### src/rtl/mul_div_unit.sv
// Iterative 32-bit multiply/divide unit owning the HI/LO registers.
// One result bit per cycle: shift-add multiply, restoring divide, then sign fix-up.
module mul_div_unit (
   input  logic        clk,
   input  logic        reset,
   input  logic        start,
   input  logic [1:0]  op,
   input  logic [31:0] a,
   input  logic [31:0] b,
   input  logic        mthi,
   input  logic        mtlo,
   input  logic [31:0] wdata,
   output logic        busy,
   output logic        done,
   output logic [31:0] hi,
   output logic [31:0] lo
);

   typedef enum logic [1:0] {StIdle, StCalc, StFix} state_e;

   state_e      state_q, state_d;
   logic [1:0]  op_q, op_d;
   logic [31:0] a_orig_q, a_orig_d;
   logic [31:0] opnd_q, opnd_d;
   logic [63:0] acc_q, acc_d;
   logic [5:0]  cnt_q, cnt_d;
   logic        neg_a_q, neg_a_d;
   logic        neg_b_q, neg_b_d;
   logic [31:0] hi_q, hi_d;
   logic [31:0] lo_q, lo_d;
   logic        done_q, done_d;

   logic        in_neg_a, in_neg_b;
   logic [31:0] a_mag, b_mag;
   logic [32:0] mul_sum;
   logic [32:0] div_shift;
   logic        div_ge;
   logic [31:0] div_sub;
   logic [63:0] prod_fix;
   logic [31:0] quo_fix, rem_fix;

   // Magnitudes of the issuing operands; only signed ops (op[0]=0) take them.
   assign in_neg_a = ~op[0] & a[31];
   assign in_neg_b = ~op[0] & b[31];
   assign a_mag    = in_neg_a ? (~a + 32'd1) : a;
   assign b_mag    = in_neg_b ? (~b + 32'd1) : b;

   // Multiply: acc = {partial product, remaining multiplier bits}.
   assign mul_sum = {1'b0, acc_q[63:32]} + (acc_q[0] ? {1'b0, opnd_q} : 33'd0);

   // Divide: acc = {remainder, dividend bits shifting into quotient}.
   assign div_shift = {acc_q[63:32], acc_q[31]};
   assign div_ge    = div_shift >= {1'b0, opnd_q};
   assign div_sub   = div_shift[31:0] - opnd_q;

   assign prod_fix = (neg_a_q ^ neg_b_q) ? (~acc_q + 64'd1) : acc_q;
   assign quo_fix  = (neg_a_q ^ neg_b_q) ? (~acc_q[31:0] + 32'd1) : acc_q[31:0];
   assign rem_fix  = neg_a_q ? (~acc_q[63:32] + 32'd1) : acc_q[63:32];

   always_comb begin
      state_d  = state_q;
      op_d     = op_q;
      a_orig_d = a_orig_q;
      opnd_d   = opnd_q;
      acc_d    = acc_q;
      cnt_d    = cnt_q;
      neg_a_d  = neg_a_q;
      neg_b_d  = neg_b_q;
      hi_d     = hi_q;
      lo_d     = lo_q;
      done_d   = 1'b0;

      unique case (state_q)
         StIdle: begin
            if (start) begin
               op_d     = op;
               a_orig_d = a;
               neg_a_d  = in_neg_a;
               neg_b_d  = in_neg_b;
               cnt_d    = 6'd0;
               if (op[1]) begin
                  opnd_d = b_mag;
                  acc_d  = {32'd0, a_mag};
               end else begin
                  opnd_d = a_mag;
                  acc_d  = {32'd0, b_mag};
               end
               state_d = StCalc;
            end else begin
               if (mthi) hi_d = wdata;
               if (mtlo) lo_d = wdata;
            end
         end

         StCalc: begin
            if (op_q[1]) begin
               acc_d = div_ge ? {div_sub, acc_q[30:0], 1'b1}
                              : {div_shift[31:0], acc_q[30:0], 1'b0};
            end else begin
               acc_d = {mul_sum, acc_q[31:1]};
            end
            cnt_d = cnt_q + 6'd1;
            if (cnt_q == 6'd31) state_d = StFix;
         end

         StFix: begin
            if (op_q[1]) begin
               // Divide by zero bypasses sign fix: HI keeps the raw dividend.
               if (opnd_q == 32'd0) begin
                  hi_d = a_orig_q;
                  lo_d = 32'hFFFF_FFFF;
               end else begin
                  hi_d = rem_fix;
                  lo_d = quo_fix;
               end
            end else begin
               hi_d = prod_fix[63:32];
               lo_d = prod_fix[31:0];
            end
            done_d  = 1'b1;
            state_d = StIdle;
         end

         default: state_d = StIdle;
      endcase
   end

   always_ff @(posedge clk) begin
      if (reset) begin
         state_q  <= StIdle;
         op_q     <= 2'd0;
         a_orig_q <= 32'd0;
         opnd_q   <= 32'd0;
         acc_q    <= 64'd0;
         cnt_q    <= 6'd0;
         neg_a_q  <= 1'b0;
         neg_b_q  <= 1'b0;
         hi_q     <= 32'd0;
         lo_q     <= 32'd0;
         done_q   <= 1'b0;
      end else begin
         state_q  <= state_d;
         op_q     <= op_d;
         a_orig_q <= a_orig_d;
         opnd_q   <= opnd_d;
         acc_q    <= acc_d;
         cnt_q    <= cnt_d;
         neg_a_q  <= neg_a_d;
         neg_b_q  <= neg_b_d;
         hi_q     <= hi_d;
         lo_q     <= lo_d;
         done_q   <= done_d;
      end
   end

   assign busy = (state_q != StIdle);
   assign done = done_q;
   assign hi   = hi_q;
   assign lo   = lo_q;

endmodule

### config.mk
export PLATFORM = ihp-sg13g2
export DESIGN_NAME = mul_div_unit
export DESIGN_NICKNAME = d
export VERILOG_FILES = /design/src/rtl/mul_div_unit.sv
export SDC_FILE = /design/constraint.sdc
export NUM_CORES = 1
export LEC_CHECK = 0
export BUFFER_PORTS_ARGS = -buffer_cell sg13g2_buf_4
export CORE_ASPECT_RATIO = 1.2
export CORE_MARGIN = 20
export CORE_UTILIZATION = 40
export CTS_CLUSTER_DIAMETER = 120
export DETAILED_ROUTE_END_ITERATION = 10
export GPL_ROUTABILITY_DRIVEN = 0
export SETUP_SLACK_MARGIN = 0.2
export SYNTH_ARGS = -nofsm -noshare
export SYNTH_HDL_FRONTEND = slang
export SYNTH_SLANG_ARGS = --single-unit
### constraint.sdc
create_clock -name clk -period 3.6 [get_ports clk]
set_clock_uncertainty 0.2 [all_clocks]
set_input_delay 0.54 -clock clk [delete_from_list [all_inputs] [get_ports clk]]
set_output_delay 0.54 -clock clk [all_outputs]
set_load 0.05 [all_outputs]
==> key figures <==
Synth
  • Synthesized flop and latch total: 204
  • Cell types occupying the most area after synthesis: dfrbpq_1 28%, xnor2_1 7.8%, a21oi_1 7.7%, o21ai_1 7.4%, nor2_1 6.3%
  • Yosys top cell by area: dfrbpq_1
  • Top cell types by occurrence after synthesis: 307 x nor2_1, 303 x a21oi_1, 298 x nand2_1
  • Prevailing post-synth register cell: dfrbpq_1
  • Sequential element share of the synthesized area: 28.0%
  • Post-Syn Instances: 2859
  • Most frequent cell after synthesis: nor2_1
  • Average footprint of a synthesized cell: 12.5 µm²
  • Post-synthesis cell type count: 40
  • Post-synth top area share: 28.0%
  • Synthesis warning total: 1
  • Cell Area, Synth: 35600 µm²

Setup path
  • Crit path kind: reg2reg
  • Worst path bufs/invs: 5
  • Delay of the slowest cell on the worst path: 0.28 ns
  • CP dominant cell by count: buf_1
  • CP Max Fanout: 8
  • Critical Path End Type: register
  • Top cell family by delay on the critical path: compound AO/OA/AOI/OAI gates
  • Arrival @ worst endpoint: 3.13 ns
  • Critical Path, Cell by Cell: buf_1 -> buf_1 -> buf_1 -> buf_1 -> buf_1 -> nand3_1 -> nand3b_1 -> o21ai_1 -> a21o_1 -> nor3_1 -> o21ai_1 -> a221oi_1 -> nor2_1 -> a221oi_1 -> xnor2_1 -> o21ai_1
  • Startpoint type of the worst setup path: register
  • Critical path data required time: 3.51 ns
  • Critical-path top delay cell: dfrbpq_1

Finish
  • Sequential cell area: 9990 µm²
  • Core occupancy in the finished layout: 45.7%
  • Final Cell Area: 40000 µm²
  • Fillers: 5431
  • Number of nets in the finished design: 3288
  • Multi-input gate area: 21600 µm²
  • Synth-to-Final Area Change: 12.1%
  • Share of cells above drive strength 1: 7.44%
  • Final cell count without fillers: 3187
  • Antenna diode count: 0

Power and ir drop
  • Share of total power in the clock network: 31.2%
  • Internal power summed over all cells: 5.06 mW
  • Relative contribution of sequential cells to total power: 49.2%
  • Switching share of total power: 25.2%
  • Switching power: 1.70 mW
  • Power density over the cells: 169 nW/µm²
  • Static leakage: 3150 nW
  • Largest voltage drop on the vdd net: 0.00551 V
  • Combinational cell fraction of total power: 19.6%

Clock network
  • Clock buffers created by TritonCTS: 31
  • Hold bufs inserted after CTS: 0
  • Clock insertion delay at the later pin of the skew report: 0.27 ns
  • H-tree depth: 2
  • Clk sink count: 204
  • Post-CTS repair timing setup buffer count: 0
  • Number of buffers on the longest clock path: 3
  • Count of cells resized by post-cts repair: 0
  • Clock-pin slew reported for the worst setup and hold paths after clock tree synthesis: 0.03 ns
  • Clk Tree Root Cell: buf_16
  • TritonCTS clock tree: built

Job
  • Max cap viols: 0

Route
  • Vias after detailed routing: 21700
  • DRT iter0 DRCs: 1978
  • Total iterations of the first detailed-routing run: 5
  • Metal4 Wirelength: 10900 µm
  • Post-route antenna net violation count: 0
  • Wire length per cell: 33.6 µm
  • DRT Wirelength: 107000 µm
  • Wire length on Metal3: 43000 µm
  • Total DRC errors in the routed layout: 0
  • Routed length on Metal2: 53200 µm
  • DR vias/cell: 6.80

STA
  • Final critical-path required period: 3.22 ns
  • Measured slew at the worst slew-check pin: 0.521 ns
  • Post-route clock period utilization: 89.4%
  • Pins Over Slew Limit: 0
  • Number of max-fanout violations in the final report: 0
  • Final-layout worst hold slack: 0.0978 ns
  • FMAX: 311 MHz
  • Setup tns final: 0 ns
  • Setup violations, final: 0
  • Unrepaired setup endpoints after global routing: no
  • Final Hold Vio Count: 0
  • Worst slew margin relative to its limit: 79.2%

Run status
  • Run status: complete, no violations

Placed design
  • Dpl cells: 3152
  • Area after DPL: 38400 µm²
  • Final HPWL DP: 90300 µm
  • # port buffers: 168

Floorplan
  • Die X: 312 µm
  • Core Region: 87400 µm²
  • Count of standard-cell rows: 85
  • Floorplan die area: 115000 µm²
  • Die extent in y: 367 µm
  • Tapcells: 0
  • I/O pins: 169
  • Initial core utilization: 40.8%

Worst hold path
  • HP Class: reg2reg

Global route
  • Total global routing track utilization: 11.9%
  • Pin count of the biggest net entering global routing: 9
  • Initial antenna violation count: 0
  • Global-route wire length before repair: 157000 µm
  • Final global-route overflow total: 0
  • Number of global-route vias before repair: 20500
[final cells by class]
| class | count | area share [%] |
|---|---|---|
| clock buffers | 34 | 3.81 |
| tie cells | 204 | 3.71 |
| clock inverters | 1 | 0.0136 |
| repair buffers | 465 | 11.6 |
| multi-input cells | 2152 | 54.1 |
| inverters | 127 | 1.74 |
| flip-flops and latches | 204 | 25.0 |
[cell families after synthesis]
group	count (synthesis)	share of synthesized area [%]
AOI/OAI and AO/OA	791	22.2
xor gates and xnor gates	251	10.2
buffers and inverters	502	11.3
DFF	204	28.0
muxes	60	3.06
other	1	0.0204
and+or+nand+nor	1050	25.1
[cells in the final DEF (no fill, tap or decap), drive strengths merged]
master	n
nor3	86
nand2	300
nor2b	45
inv	128
a22oi	74
nand4	25
o21ai	289
dfrbpq	204
and2	36
xor2	59
a21oi	305
xnor2	192
nand2b	59
a221oi	86
or2	30
a21o	37
nand3	54
buf	499
nor4	27
nand3b	26
mux2	60
nor2	309
and4	8
tiehi	204
or4	13
or3	16
and3	16
[metal layers]
layer / share of wire, % / global-route usage (%) / up-vias
Metal2: 50 / 30.7 / 10100
Metal5: 0.11 / 0 / -
Metal1: - / - / 10300
Metal3: 40 / 16.8 / 1237
Metal4: 10 / 1.99 / 22
[sequential cells by signal (all words and copies together) (netlist names)]
signal,count
lo,32
hi,32
done,1
neg_a_q,1
neg_b_q,1
opnd_q,32
acc_q,64
cnt_q,6
op_q,1
a_orig_q,32
state_q,2
[through the flow]
| step | setup slack [ns] | power (mW) |
|---|---|---|
| 2_1_floorplan | 1.10 | 4.22 |
| 3_3_place_gp | 0.637 | 4.62 |
| 3_5_place_dp | 0.515 | 4.64 |
| 4_1_cts | 0.501 | 6.73 |
| 5_1_grt | 0.242 | 6.97 |
| 6_report | 0.382 | 6.76 |
[worst reg2reg max path: cells and delay by family (launching register included)]
| kind | cells | stage delay [ns] |
|---|---|---|
| flip-flops | 1 | 0.28 |
| AO/OA/AOI/OAI | 6 | 1.06 |
| XOR/XNOR | 1 | 0.12 |
| buffers and inverters | 5 | 0.98 |
| AND/OR/NAND/NOR | 4 | 0.44 |
[power groups by stage]
stage               combinational (mW)  sequential (mW)  clock (mW)
global placement                  1.28             3.34           0
CTS                               1.30             3.32        2.11
floorplan                        0.910             3.31           0
global route                      1.44             3.33        2.20
detailed placement                1.29             3.35           0
finish                            1.32             3.32        2.11
[final timing paths]
path | depth (start not counted) | slack [ns] | startpoint | endpoint
worst min-delay path | 2 | 0.1 | a_orig_q[30]$_SDFFE_PP0P_ | a_orig_q[30]$_SDFFE_PP0P_
worst min register to register | 2 | 0.1 | a_orig_q[30]$_SDFFE_PP0P_ | a_orig_q[30]$_SDFFE_PP0P_
worst max register to register | 16 | 0.38 | acc_q[0]$_SDFFE_PP0P_ | acc_q[58]$_SDFFE_PP0P_
worst max-delay path | 16 | 0.38 | acc_q[0]$_SDFFE_PP0P_ | acc_q[58]$_SDFFE_PP0P_
(Power assumes the default switching activity.)
